--- config.mk ---
export PLATFORM = ihp-sg13g2
export DESIGN_NAME = clkout_div_bank
export DESIGN_NICKNAME = d
export VERILOG_FILES = /design/src/rtl/clkout_div_pkg.sv /design/src/rtl/clkout_div_ch.sv /design/src/rtl/clkout_div_bank.sv
export SDC_FILE = /design/constraint.sdc
export NUM_CORES = 1
export LEC_CHECK = 0
export ABC_AREA = 1
export BUFFER_PORTS_ARGS = -buffer_cell sg13g2_buf_2
export CAP_MARGIN = 10
export CORE_MARGIN = 25
export CORE_UTILIZATION = 65
export CTS_CLUSTER_SIZE = 4
export DETAILED_ROUTE_END_ITERATION = 8
export GPL_TIMING_DRIVEN = 1
export PLACE_DENSITY_LB_ADDON = 0.05
export SYNTH_ARGS = -nofsm -noshare
export SYNTH_HDL_FRONTEND = slang
export SYNTH_SLANG_ARGS = --single-unit
--- constraint.sdc ---
create_clock -name clk -period 27 [get_ports clk]
set_clock_uncertainty 0.05 [all_clocks]
set_input_delay 5.4 -clock clk [delete_from_list [all_inputs] [get_ports clk]]
set_output_delay 5.4 -clock clk [all_outputs]
set_load 0.02 [all_outputs]
--- src/rtl/clkout_div_pkg.sv ---
`default_nettype none
// ============================================================================
// clkout_div_pkg : shared types and the config legality check
// Rev 1.0
// ============================================================================
package clkout_div_pkg;

  localparam int unsigned DEF_CNT_W = 8;

  typedef enum logic [0:0] {
    ST_DELAY = 1'b0,
    ST_RUN   = 1'b1
  } ch_state_e;

  typedef struct packed {
    logic [DEF_CNT_W-1:0] div;
    logic [DEF_CNT_W-1:0] high;
    logic [DEF_CNT_W-1:0] phase;
  } ch_cfg_t;

  // Operands arrive zero-extended, so every comparison is unsigned.
  function automatic logic cfg_legal(input logic [31:0] ch,
                                     input logic [31:0] num_ch,
                                     input logic [31:0] div,
                                     input logic [31:0] high);
    return (ch < num_ch) && (div >= 32'd2) && (high != 32'd0) && (high < div);
  endfunction

endpackage
`default_nettype wire

--- src/rtl/clkout_div_ch.sv ---
`default_nettype none
// ============================================================================
// clkout_div_ch : one divider channel with phase delay and period-aligned reconfig
// Rev 1.0
// ============================================================================
module clkout_div_ch
  import clkout_div_pkg::*;
#(
  parameter int unsigned CNT_W   = DEF_CNT_W,
  parameter int unsigned DEF_DIV = 4
) (
  input  logic             clk,
  input  logic             rst,
  input  logic             sync_i,
  input  logic             wr_i,
  input  logic [CNT_W-1:0] wr_div_i,
  input  logic [CNT_W-1:0] wr_high_i,
  input  logic [CNT_W-1:0] wr_phase_i,
  output logic             pend_o,
  output logic             apply_o,
  output logic             clkout_o
);

  typedef struct packed {
    logic [CNT_W-1:0] div;
    logic [CNT_W-1:0] high;
    logic [CNT_W-1:0] phase;
  } cfg_t;

  ch_state_e        state_q, state_d;
  logic [CNT_W-1:0] dly_q, dly_d;
  logic [CNT_W-1:0] cnt_q, cnt_d;
  cfg_t             act_q, act_d;
  cfg_t             pnd_q, pnd_d;
  logic             pend_q, pend_d;
  logic             clk_q, clk_d;
  logic             wrap;
  logic             start;

  assign wrap  = (state_q == ST_RUN) && (cnt_q == act_q.div - CNT_W'(1));
  assign start = (state_q == ST_DELAY) && (dly_q == act_q.phase);

  always_comb begin
    state_d = state_q;
    dly_d   = dly_q;
    cnt_d   = cnt_q;
    act_d   = act_q;
    pnd_d   = pnd_q;
    pend_d  = pend_q;
    clk_d   = clk_q;
    apply_o = 1'b0;
    if (sync_i) begin
      if (pend_q) act_d = pnd_q;
      pend_d  = 1'b0;
      state_d = ST_DELAY;
      dly_d   = '0;
      cnt_d   = '0;
      clk_d   = 1'b0;
    end else if (wrap || start) begin
      // Period boundary: the only point where new div/high may take over.
      state_d = ST_RUN;
      cnt_d   = '0;
      if (pend_q) begin
        act_d   = pnd_q;
        pend_d  = 1'b0;
        apply_o = 1'b1;
      end
      clk_d = (act_d.high != '0);
    end else if (state_q == ST_DELAY) begin
      dly_d = dly_q + CNT_W'(1);
      clk_d = 1'b0;
    end else begin
      cnt_d = cnt_q + CNT_W'(1);
      clk_d = (cnt_d < act_q.high);
    end
    if (wr_i) begin
      pnd_d.div   = wr_div_i;
      pnd_d.high  = wr_high_i;
      pnd_d.phase = wr_phase_i;
      pend_d      = 1'b1;
    end
  end

  always_ff @(posedge clk or posedge rst) begin
    if (rst) begin
      state_q      <= ST_DELAY;
      dly_q        <= '0;
      cnt_q        <= '0;
      act_q.div    <= CNT_W'(DEF_DIV);
      act_q.high   <= CNT_W'(DEF_DIV / 2);
      act_q.phase  <= '0;
      pnd_q        <= '0;
      pend_q       <= 1'b0;
      clk_q        <= 1'b0;
    end else begin
      state_q <= state_d;
      dly_q   <= dly_d;
      cnt_q   <= cnt_d;
      act_q   <= act_d;
      pnd_q   <= pnd_d;
      pend_q  <= pend_d;
      clk_q   <= clk_d;
    end
  end

  assign pend_o   = pend_q;
  assign clkout_o = clk_q;

endmodule
`default_nettype wire

--- src/rtl/clkout_div_bank.sv ---
`default_nettype none
// ============================================================================
// clkout_div_bank : VCO-rate output-divider bank with run-time config and lock
// Rev 1.0
// ============================================================================
module clkout_div_bank
  import clkout_div_pkg::*;
#(
  parameter int unsigned NUM_CH      = 7,
  parameter int unsigned CNT_W       = DEF_CNT_W,
  parameter int unsigned DEF_DIV     = 4,
  parameter int unsigned LOCK_CYCLES = 64
) (
  input  logic              clk,
  input  logic              RST,
  input  logic              sync,
  input  logic              cfg_valid,
  output logic              cfg_ready,
  input  logic [3:0]        cfg_ch,
  input  logic [CNT_W-1:0]  cfg_div,
  input  logic [CNT_W-1:0]  cfg_high,
  input  logic [CNT_W-1:0]  cfg_phase,
  output logic              cfg_err,
  output logic [NUM_CH-1:0] clkout,
  output logic              LOCKED
);

  localparam int unsigned LOCK_W = $clog2(LOCK_CYCLES + 1);

  logic [NUM_CH-1:0] pend;
  logic [NUM_CH-1:0] apply;
  logic              legal;
  logic              accept;
  logic              cfg_err_q, cfg_err_d;
  logic [LOCK_W-1:0] lock_q, lock_d;

  // Out-of-range channels never match, so they stay ready and get flagged.
  always_comb begin
    cfg_ready = 1'b1;
    for (int i = 0; i < int'(NUM_CH); i++) begin
      if (cfg_ch == 4'(i) && pend[i]) cfg_ready = 1'b0;
    end
  end

  assign legal     = cfg_legal(32'(cfg_ch), 32'(NUM_CH), 32'(cfg_div), 32'(cfg_high));
  assign accept    = cfg_valid & cfg_ready;
  assign cfg_err_d = accept & ~legal;

  always_comb begin
    lock_d = lock_q;
    if (sync || (|apply)) begin
      lock_d = '0;
    end else if (lock_q != LOCK_W'(LOCK_CYCLES)) begin
      lock_d = lock_q + LOCK_W'(1);
    end
  end

  always_ff @(posedge clk or posedge RST) begin
    if (RST) begin
      cfg_err_q <= 1'b0;
      lock_q    <= '0;
    end else begin
      cfg_err_q <= cfg_err_d;
      lock_q    <= lock_d;
    end
  end

  assign cfg_err = cfg_err_q;
  assign LOCKED  = (lock_q == LOCK_W'(LOCK_CYCLES));

  for (genvar i = 0; i < int'(NUM_CH); i++) begin : g_ch
    logic wr;
    assign wr = accept & legal & (cfg_ch == 4'(i));

    clkout_div_ch #(
      .CNT_W   (CNT_W),
      .DEF_DIV (DEF_DIV)
    ) u_ch (
      .clk        (clk),
      .rst        (RST),
      .sync_i     (sync),
      .wr_i       (wr),
      .wr_div_i   (cfg_div),
      .wr_high_i  (cfg_high),
      .wr_phase_i (cfg_phase),
      .pend_o     (pend[i]),
      .apply_o    (apply[i]),
      .clkout_o   (clkout[i])
    );
  end

endmodule
`default_nettype wire

==> key figures, run 1 <==
Placement
  – HPWL after DPL: 61510 um
  – PortBufs: 41
  – RePlAce Congestion: 0.4925
  – Worst slack, placed: 15460 ps
  – Placement-stage cell area: 0.04478 mm2

Drt
  – Number of remaining DRC errors: 0
  – DR WL Metal4: 3653 um
  – Vias: 20370
  – Iter 0 DRT Violations: 1440
  – Antenna viol nets, final: 0
  – Wire length on Metal2: 45920 um
  – Avg WL per Cell: 26.33 um
  – Metal3 Wirelength: 36370 um
  – DR pass1 iterations: 5
  – WL final: 85980 um
  – Routed vias/inst: 6.237

Floorplanning
  – Boundary pin count: 42
  – Area of the core: 0.06886 mm2
  – Tap cells: 0
  – Core Rows: 69
  – Die Area: 0.09889 mm2
  – Die H: 314.5 um
  – Initial Util: 66.02%
  – Die W: 314.5 um

Setup path
  – Crit Path Category: primary input to output port
  – Reg2reg path depth: 18
  – CP Data Arrival Time: 6120 ps
  – R2R Setup Slk: 24590 ps
  – Startpoint Class: primary input
  – Critical Path RT: 21550 ps
  – CP endpoint kind: output port
  – Worst Path Max Fanout: 4

Power and ir drop
  – Leakage: 1449 nW
  – Psw: 0.5480 mW
  – Flop pwr share: 44.4%
  – Sw Ratio: 20.84%
  – Max VDD drop: 3.734 mV
  – Clock share of power: 44.2%
  – Internal power: 2.081 mW
  – Pwr per Cell Area: 50.47 mW/mm2
  – Logic pwr share: 11.4%

Timing
  – Worst rel slew slack: 78.61%
  – Setup TNS: 0 ps
  – Final WS setup: 15430 ps
  – Max-fanout violation count: 1
  – Part of the cycle the worst path needs: 42.84%
  – Finish-stage setup viols: 0
  – Fin. Hold Viols: 0
  – Fmax: 0.08646 GHz
  – Slew Viols, Final: 0
  – Worst-margin pin slew: 536.2 ps
  – RSZ-0062 raised after global routing: false
  – Minimum clock period: 11570 ps
  – Min Hold Slack: 230.2 ps

Outcome
  – Violated checks: fanout limit
  – Status: complete, but fails checks

Clocking
  – Clock-pin slew on the worst setup and hold paths: 20 ps
  – Root Buffer: buf_8
  – H-tree levels: 5
  – CTS Buf Count: 169
  – Clock Latency Late Sink: 490 ps
  – CTS tree: done
  – Clk sink count: 477
  – Total setup buffers inserted after CTS: 0
  – Post-CTS Hold Buffers: 0
  – Post_cts resized: 0
  – CTS max path bufs: 4

Yosys
  – Avg Cell Area, Syn: 14.91 um2
  – Post-synth top flop: dfrbpq_1
  – Cell variety after synth: 34
  – Flops & latches, synth: 477
  – Mapped Area: 0.04546 mm2
  – Syn_nets: 3081
  – Sequential-to-total area share from yosys stat: 51.40%
  – Syn Inst Count: 3049
  – Yosys warnings: 1

Finish
  – N_diodes: 0
  – Ratio of cells with drive above 1 in the final layout: 9.645%
  – Fillers: 2885
  – Post-layout nets: 3290
  – Layout overhead on the synthesized area: 14.62%
  – Final instance area: 0.05211 mm2

Global route
  – Metal3 Use GR: 17.21%
  – Antenna violations before repair: 2
  – GR peak layer: Metal2
  – GRT Total Usage: 11.41%
  – Metal4 Use GR: 0.4063%
  – Pin count of the biggest net entering global routing: 17
  – GR Overflow Total: 0
  – Global Route Metal2 Usage: 29.30%
  – Vias in the first global route: 20030
  – First-pass GRT wire length: 135300 um

Hold path
  – Hold Crit Class: register to register
  – Worst hold path depth: 1

Run
  – Max-cap violations: 0
-- final timing paths --
| check | startpoint | to |
|---|---|---|
| hold reg to reg | g_ch[4].u_ch.pnd_q[18] | g_ch[4].u_ch.act_q[18] |
| max in group asynchronous | RST | g_ch[4].u_ch.cnt_q[2] |
| setup reg to reg | g_ch[5].u_ch.act_q[16] | g_ch[5].u_ch.act_q[7] |
| hold / removal | g_ch[4].u_ch.pnd_q[18] | g_ch[4].u_ch.act_q[18] |
| setup / recovery | cfg_ch[2] | cfg_ready |
| min in group asynchronous | RST | g_ch[2].u_ch.pnd_q[14] |
-- layer usage --
layer | part of all wire (%) | up-vias
Metal5 | 0.056 | -
Metal4 | 4.2 | 10
Metal2 | 53 | 9378
Metal3 | 42 | 590
Metal1 | - | 10390
-- state kept, by name, summed over array words and instances, names as in the netlist --
signal and cells:
g_ch.u_ch.act_q 168, g_ch.u_ch.pnd_q 168, g_ch.u_ch.cnt_q 56, g_ch.u_ch.dly_q 56
g_ch.u_ch.clkout_o 7, g_ch.u_ch.pend_o 7, g_ch.u_ch.state_q 7, lock_q 7
cfg_err 1
-- critical path, stage by stage --
cell and delay, ps:
buf_2 60, inv_1 70, nand2b_1 120, nor3_1 170, nand2_1 90, nand4_1 50
nor2_1 50, buf_2 100
-- synth_stat cells, types with 38 or more instances --
library cell / number / area (um2)
a21oi_1: 127 / 1152
buf_1: 92 / 667.7
buf_2: 50 / 453.6
dfrbpq_1: 477 / 23370
inv_1: 332 / 1807
nand2_1: 916 / 6648
nand2b_1: 44 / 399.2
nand3_1: 88 / 798.3
nor2_1: 175 / 1270
nor2_2: 38 / 413.7
nor3_1: 50 / 453.6
o21ai_1: 269 / 2440
xnor2_1: 92 / 1335
xor2_1: 42 / 609.6
-- metrics by stage --
stage               util [%]  instances  total power, mW
global placement       65.04       3087            1.454
global route           75.68       3266            2.711
floorplan                  -       3049            1.441
finish                 75.68       3266            2.630
detailed placement     65.04       3087            1.466
CTS                    75.68       3266            2.629
-- power groups by stage --
stage	Combinational (mW)	Clock (mW)	Sequential (mW)
floorplan	0.268	0	1.17
global placement	0.283	0	1.17
detailed placement	0.293	0	1.17
CTS	0.297	1.16	1.17
global route	0.336	1.20	1.18
finish	0.299	1.16	1.17
-- final cells by class --
type / instances / area, um2 / area share, %
sequential: 477 / 23370 / 44.84
multi-input combinational: 2008 / 17500 / 33.58
clock buffer: 177 / 7310 / 14.03
inverter: 358 / 2076 / 3.983
timing repair buffer: 244 / 1845 / 3.541
clock inverter: 2 / 12.70 / 0.02437
-- logic make-up (layout without fill, tap and decap cells) --
kind of cell / count (synthesis) / in the layout / share of synthesized area, %
compound gates: 436 / 436 / 8.954
xor+xnor: 134 / 134 / 4.279
buf+inv: 564 / 781 / 10.11
flops: 477 / 477 / 51.40
mux: 15 / 15 / 0.5987
simple gates: 1423 / 1423 / 24.65
-- cell usage in the layout, fill, tap and decap left out, types with 44 or more instances in the layout --
| cell type | synthesis | routed |
|---|---|---|
| nor3_1 | 50 | 50 |
| a21oi_1 | 127 | 127 |
| nor2_1 | 175 | 175 |
| inv_1 | 332 | 333 |
| buf_1 | 92 | 203 |
| o21ai_1 | 269 | 269 |
| nand3_1 | 88 | 88 |
| nand2b_1 | 44 | 44 |
| nand2_1 | 916 | 916 |
| buf_16 | 5 | 144 |
| xnor2_1 | 92 | 92 |
| dfrbpq_1 | 477 | 477 |
Power figures use the tool's default switching activity.
==> run 2, diff against run 1 <==
ABC_AREA = 0   (was 1)
CORE_UTILIZATION = 56   (was 65)
clock period = 9.3 ns   (was 27 ns; I/O delays follow)
==> key figures, run 2 <==
Clocking
  – Total setup buffers inserted after CTS: 0 (unchanged)
  – Clk sink count: 477 (unchanged)
  – CTS Buf Count: 169 (unchanged)
  – Clock-pin slew on the worst setup and hold paths: 20 ps (about the same)
  – H-tree levels: 5 (unchanged)
  – CTS max path bufs: 4 (unchanged)
  – Post_cts resized: 0 (unchanged)
  – Root Buffer: buf_16
  – CTS tree: done
  – Post-CTS Hold Buffers: 0 (unchanged)
  – Clock Latency Late Sink: 380 ps (-110 ps)

Setup path
  – Worst Path Max Fanout: 8 (+4)
  – Worst-path cell chain: buf_2 > nor2b_1 > and2_1 > a221oi_1 > a21oi_1 > nand2b_1 > buf_2
  – R2R Setup Slk: 6850 ps (-17740 ps)
  – Crit-path most repeated cell: buf_2
  – Startpoint Class: primary input
  – Reg2reg path depth: 7 (-11)
  – CP endpoint kind: output port
  – CP Data Arrival Time: 2800 ps (-3320 ps)
  – Crit path from: cfg_ch[1]
  – Reg2Reg Capture Point: g_ch[3].u_ch.pnd_q[4]
  – Worst path slowest cell: a21oi_1
  – CP peak stage delay: 300 ps (+130 ps)
  – Crit Path Category: primary input to output port
  – Worst reg2reg path startpoint: g_ch[1].u_ch.pend_o
  – Critical Path RT: 7390 ps (-14160 ps)
  – CP endpoint: cfg_ready

Placement
  – Placement-stage cell area: 0.04336 mm2 (-3.2%)
  – Worst slack, placed: 4595 ps (-10870 ps)
  – HPWL after DPL: 55740 um (-9.4%)
  – PortBufs: 41 (unchanged)
  – RePlAce Congestion: 0.4798 (-2.6%)

Drt
  – DR WL Metal4: 1201 um (-67%)
  – Vias: 16110 (-21%)
  – Routed vias/inst: 6.632 (+6.3%)
  – Wire length on Metal2: 42410 um (-7.6%)
  – Avg WL per Cell: 32.53 um (+24%)
  – Number of remaining DRC errors: 0 (unchanged)
  – DR pass1 iterations: 4 (-1)
  – Antenna viol nets, final: 0 (unchanged)
  – Iter 0 DRT Violations: 859 (-40%)
  – Metal3 Wirelength: 35390 um (-2.7%)
  – WL final: 79020 um (-8.1%)

Yosys
  – Post-synth top area share: 52.34% (+0.94 points)
  – Yosys warnings: 1 (unchanged)
  – Synth area leaders: dfrbpq_1 (52%), mux2_1 (14%), xor2_1 (4.8%)
  – Synth area leader: dfrbpq_1
  – Flops & latches, synth: 477 (unchanged)
  – Sequential-to-total area share from yosys stat: 52.34% (+0.94 points)
  – Post-synth top flop: dfrbpq_1
  – Cell variety after synth: 36 (+5.9%)
  – Avg Cell Area, Syn: 19.43 um2 (+30%)
  – Mapped Area: 0.04465 mm2 (-1.8%)
  – Syn Inst Count: 2298 (-25%)
  – Syn_nets: 2330 (-24%)
  – Most frequent cell after synthesis: dfrbpq_1
  – Post-synth top cells: dfrbpq_1 (477), mux2_1 (345), nor2_1 (193), xor2_1 (147), buf_1 (124)

Finish
  – Most frequent cells in the layout: dfrbpq_1 (477), mux2_1 (345), nor2_1 (193)
  – Final Util: 65.22% (-10 points)
  – Most common cell after layout, fill and taps aside: dfrbpq_1
  – Layout overhead on the synthesized area: 15.13%
  – Post-layout nets: 2453 (-25%)
  – N_diodes: 0 (unchanged)
  – Biggest regs: g_ch.u_ch.act_q: 168 flops, g_ch.u_ch.pnd_q: 168 flops
  – Fillers: 3466 (+20%)
  – Ratio of cells with drive above 1 in the final layout: 9.634% (-0.011 points)
  – Final instance area: 0.05140 mm2 (-1.4%)

Floorplanning
  – Die Area: 0.1105 mm2 (+12%)
  – Boundary pin count: 42 (unchanged)
  – Tap cells: 0 (unchanged)
  – Initial Util: 56.65% (-9.4 points)
  – Die W: 332.4 um (+5.7%)
  – Area of the core: 0.07881 mm2 (+14%)
  – Die H: 332.4 um (+5.7%)
  – Core Rows: 74 (+7.2%)

Timing
  – Worst-margin pin slew: 1001 ps (+464.6 ps)
  – Minimum clock period: 4707 ps
  – RSZ-0062 raised after global routing: false
  – Finish-stage setup viols: 0 (unchanged)
  – Max-fanout violation count: 1 (unchanged)
  – Fmax: 0.2125 GHz
  – Slew Viols, Final: 0 (unchanged)
  – Fin. Hold Viols: 0 (unchanged)
  – Final WS setup: 4593 ps (-10840 ps)
  – Worst rel slew slack: 60.08% (-19 points)
  – Part of the cycle the worst path needs: 50.61%
  – Setup TNS: 0 ps (unchanged)

Power and ir drop
  – Max VDD drop: 1.986 mV (-47%)
  – Pwr per Cell Area: 141.1 mW/mm2 (+180%)
  – Leakage: 2168 nW (+50%)

Global route
  – GR Overflow Total: 0 (unchanged)
  – First-pass GRT wire length: 122200 um (-9.7%)
  – Antenna violations before repair: 0 (-2)
  – Vias in the first global route: 17080 (-15%)
  – GRT Total Usage: 9.271% (-2.1 points)
  – Pin count of the biggest net entering global routing: 17 (unchanged)

Outcome
  – Status: complete, but fails checks
  – Violated checks: fanout limit

Run
  – Max-cap violations: 0 (unchanged)

Hold path
  – Hold Crit Class: register to register
==> run 2: cell types whose count changed after synthesis, sizes merged, moves of 28 or more <==
cell | previous run | this run
a21oi | 129 | 75
buf | 206 | 272
nand2 | 939 | 104
nand3 | 88 | 60
o21ai | 269 | 103
mux2 | 15 | 345
nor2b | 12 | 45
xor2 | 42 | 147
nor4 | 19 | 56
inv | 358 | 63
==> run 2: where the power goes <==
group          internal (mW)  switching, mW  total (mW)
clock                   2.76          0.920        3.68
sequential              3.01         0.0929        3.11
combinational          0.214          0.256       0.470
total                   5.98           1.27        7.26
==> run 2: per-layer routing <==
layer   up-vias  track usage [%]  part of all wire (%)
Metal4        4          0.02662                   1.5
Metal2     7502            22.64                    54
Metal1     8382                -                     -
Metal5        -                0                 0.013
Metal3      222            15.14                    45
==> run 2: per-stage QoR <==
stage | hold slack, ps | cells | total power, mW
after floorplan | 207.0 | 2298 | 3.511
after global placement | 231.2 | 2250 | 3.583
after detailed placement | 237.3 | 2250 | 3.594
after CTS | 230.3 | 2429 | 7.267
after global routing | 251.9 | 2429 | 7.435
final | 237.3 | 2429 | 7.255
==> run 2: cell type report <==
type,instances,area (um2),area share (%)
clock buffer,177,8029,15.62
inverter,63,344.7,0.6707
clock inverter,2,12.70,0.02471
timing repair buffer,224,1700,3.307
sequential,477,23370,45.46
multi-input combinational,1486,17950,34.92
==> run 2: how the worst min path moves through the flow <==
stage                                  end  cells past startpoint  slack, ps                    from
floorplan           g_ch[0].u_ch.act_q[18]                      1        210  g_ch[0].u_ch.pnd_q[18]
global placement    g_ch[0].u_ch.act_q[18]                      1        230  g_ch[0].u_ch.pnd_q[18]
detailed placement  g_ch[0].u_ch.act_q[18]                      1        240  g_ch[0].u_ch.pnd_q[18]
CTS                 g_ch[0].u_ch.act_q[18]                      1        230  g_ch[0].u_ch.pnd_q[18]
global route        g_ch[4].u_ch.act_q[18]                      1        250  g_ch[4].u_ch.pnd_q[18]
finish               g_ch[1].u_ch.act_q[9]                      1        240   g_ch[1].u_ch.pnd_q[9]
==> run 2: cells by family (layout without fill, tap and decap cells) <==
| kind of cell | Yosys count | count (layout) | share of synthesized area (%) |
|---|---|---|---|
| xor gates and xnor gates | 228 | 228 | 7.413 |
| DFF | 477 | 477 | 52.34 |
| muxes | 346 | 346 | 14.11 |
| AOI/OAI and AO/OA | 241 | 241 | 5.338 |
| buffers and inverters | 335 | 466 | 7.458 |
| and+or+nand+nor | 671 | 671 | 13.34 |
==> run 2: worst max-delay path, delay by kind of cell <==
kind / cells / cell delay (ps)
compound gates: 2 / 340
buf+inv: 2 / 230
simple gates: 3 / 370
==> run 3, diff against run 2 <==
clock period = 4.25 ns   (was 9.3 ns; I/O delays follow)
==> key figures, run 3 (synthesis results as in run 2) <==
Outcome
  – Status: complete, but fails checks
  – Violated checks: fanout limit

Timing
  – RSZ-0062 raised after global routing: false
  – Part of the cycle the worst path needs: 69.06%
  – Worst-margin pin slew: 805.7 ps (-195.1 ps)
  – Finish-stage setup viols: 0 (unchanged)
  – Minimum clock period: 2935 ps
  – Fin. Hold Viols: 0 (unchanged)
  – Max-fanout violation count: 1 (unchanged)
  – Min Hold Slack: 248.5 ps (+11.17 ps)
  – Worst rel slew slack: 67.87% (+7.8 points)
  – Setup TNS: 0 ps (unchanged)
  – Slew Viols, Final: 0 (unchanged)
  – Fmax: 0.3407 GHz

Drt
  – Antenna viol nets, final: 0 (unchanged)
  – Wire length on Metal2: 41080 um (-3.1%)
  – WL final: 79560 um (+0.69%)
  – Metal3 Wirelength: 36790 um (+4.0%)
  – Avg WL per Cell: 32.70 um (+0.52%)
  – Number of remaining DRC errors: 0 (unchanged)
  – DR pass1 iterations: 5 (+1)
  – Vias: 16160 (+0.30%)
  – Routed vias/inst: 6.642 (+0.14%)
  – Iter 0 DRT Violations: 708 (-18%)
  – DR WL Metal4: 1564 um (+30%)

Setup path
  – Startpoint Class: primary input
  – Crit Path Category: primary input to register
  – CP endpoint kind: register
  – CP Data Arrival Time: 3140 ps (+340 ps)
  – Worst Path Max Fanout: 8 (unchanged)
  – Critical Path RT: 4460 ps (-2930 ps)

Power and ir drop
  – Leakage: 2152 nW (-0.76%)
  – Pwr per Cell Area: 308.7 mW/mm2 (+120%)
  – Max VDD drop: 3.612 mV (+82%)
  – Internal power: 13.10 mW (+120%)
  – Psw: 2.786 mW (+120%)
  – Flop pwr share: 42.8% (about the same)
  – Sw Ratio: 17.54% (+0.056 points)
  – Logic pwr share: 6.5% (about the same)
  – Clock share of power: 50.6% (about the same)

Finish
  – Non-filler cells, final: 2433 (+0.16%)
  – Most frequent cells in the layout: dfrbpq_1 (477), mux2_1 (345), nor2_1 (193)
  – N_diodes: 0 (unchanged)
  – Post-layout nets: 2457 (+0.16%)
  – Biggest regs: g_ch.u_ch.act_q: 168 flops, g_ch.u_ch.pnd_q: 168 flops
  – Layout overhead on the synthesized area: 15.27%
  – Fillers: 3541 (+2.2%)
  – Ratio of cells with drive above 1 in the final layout: 10.11% (+0.48 points)
  – Most common cell after layout, fill and taps aside: dfrbpq_1

Clocking
  – Total setup buffers inserted after CTS: 0 (unchanged)
  – CTS tree: done
  – Clk sink count: 477 (unchanged)
  – Root Buffer: buf_16
  – H-tree levels: 5 (unchanged)
  – Clock Latency Late Sink: 380 ps (about the same)
  – Clock-pin slew on the worst setup and hold paths: 20 ps (about the same)
  – Post-CTS Hold Buffers: 0 (unchanged)
  – CTS max path bufs: 4 (unchanged)
  – Post_cts resized: 0 (unchanged)
  – CTS Buf Count: 169 (unchanged)

Global route
  – First-pass GRT wire length: 123400 um (+0.99%)
  – GR Overflow Total: 0 (unchanged)
  – GRT Total Usage: 9.402% (+0.13 points)
  – Pin count of the biggest net entering global routing: 17 (unchanged)
  – Antenna violations before repair: 0 (unchanged)
  – Vias in the first global route: 17070 (-0.023%)

Floorplanning
  – Die W: 332.4 um (unchanged)
  – Area of the core: 0.07881 mm2 (unchanged)
  – Die Area: 0.1105 mm2 (unchanged)
  – Initial Util: 56.65% (unchanged)
  – Tap cells: 0 (unchanged)
  – Die H: 332.4 um (unchanged)
  – Core Rows: 74 (unchanged)
  – Boundary pin count: 42 (unchanged)

Placement
  – PortBufs: 41 (unchanged)
  – HPWL after DPL: 56570 um (+1.5%)
  – Placed Cells incl. Taps: 2254 (+0.18%)
  – RePlAce Congestion: 0.4837 (+0.81%)

Run
  – Max-cap violations: 0 (unchanged)

Hold path
  – Hold Crit Class: register to register
-- run 3: cell types whose count changed in the layout (fill, tap and decap cells not counted), sizes merged --
cell / previous run / this run
buf: 401 / 405
-- run 3: area by class of cell --
| cell class | instances | area [um2] | area share, % |
|---|---|---|---|
| clock inverter | 2 | 12.70 | 0.02468 |
| inverter | 63 | 348.4 | 0.6769 |
| multi-input combinational | 1486 | 17950 | 34.88 |
| timing repair buffer | 228 | 1756 | 3.413 |
| sequential | 477 | 23370 | 45.41 |
| clock buffer | 177 | 8029 | 15.60 |
-- run 3: path summary, 6_finish.rpt --
check	from	to	slack, ps	cells past startpoint
worst max-delay path	cfg_div[1]	g_ch[2].u_ch.pnd_q[12]	1310	12
max in group asynchronous	RST	g_ch[0].u_ch.act_q[19]	2350	7
min in group asynchronous	RST	g_ch[4].u_ch.act_q[14]	650	2
worst min register to register	g_ch[2].u_ch.pnd_q[9]	g_ch[2].u_ch.act_q[9]	250	1
worst min-delay path	g_ch[2].u_ch.pnd_q[9]	g_ch[2].u_ch.act_q[9]	250	1
worst max register to register	g_ch[5].u_ch.act_q[16]	g_ch[5].u_ch.act_q[3]	1970	11
-- run 3: power by group through the flow --
stage	sequential, mW	combinational (mW)	clock, mW
after CTS	6.81	1.04	8.07
after detailed placement	6.84	1.03	0
final	6.80	1.04	8.04
after global routing	6.84	1.16	8.31
after global placement	6.84	1.01	0
after floorplan	6.75	0.892	0
-- run 3: metal layers --
metal	GRT usage [%]	share of wire (%)
Metal5	0.04293	0.16
Metal3	15.71	46
Metal2	22.39	52
Metal4	0.09128	2.0
-- run 3: critical path, stage by stage --
cell and delay, ps:
buf_2 140, buf_1 190, nor2b_1 70, a21oi_1 80, o21ai_1 70, a22oi_1 120
o21ai_1 80, a21oi_1 100, o21ai_1 230, nor4_1 710, buf_2 310, mux2_1 190
-- run 3: stage by stage --
step	cell area (um2)	power, mW	utilization [%]	worst slack, ps
global placement	43420	7.849	55.09	857.0
detailed placement	43420	7.875	55.09	881.5
floorplan	44650	7.640	-	1093
global route	51460	16.30	65.30	1099
finish	51460	15.88	65.30	1315
CTS	51460	15.92	65.30	1304
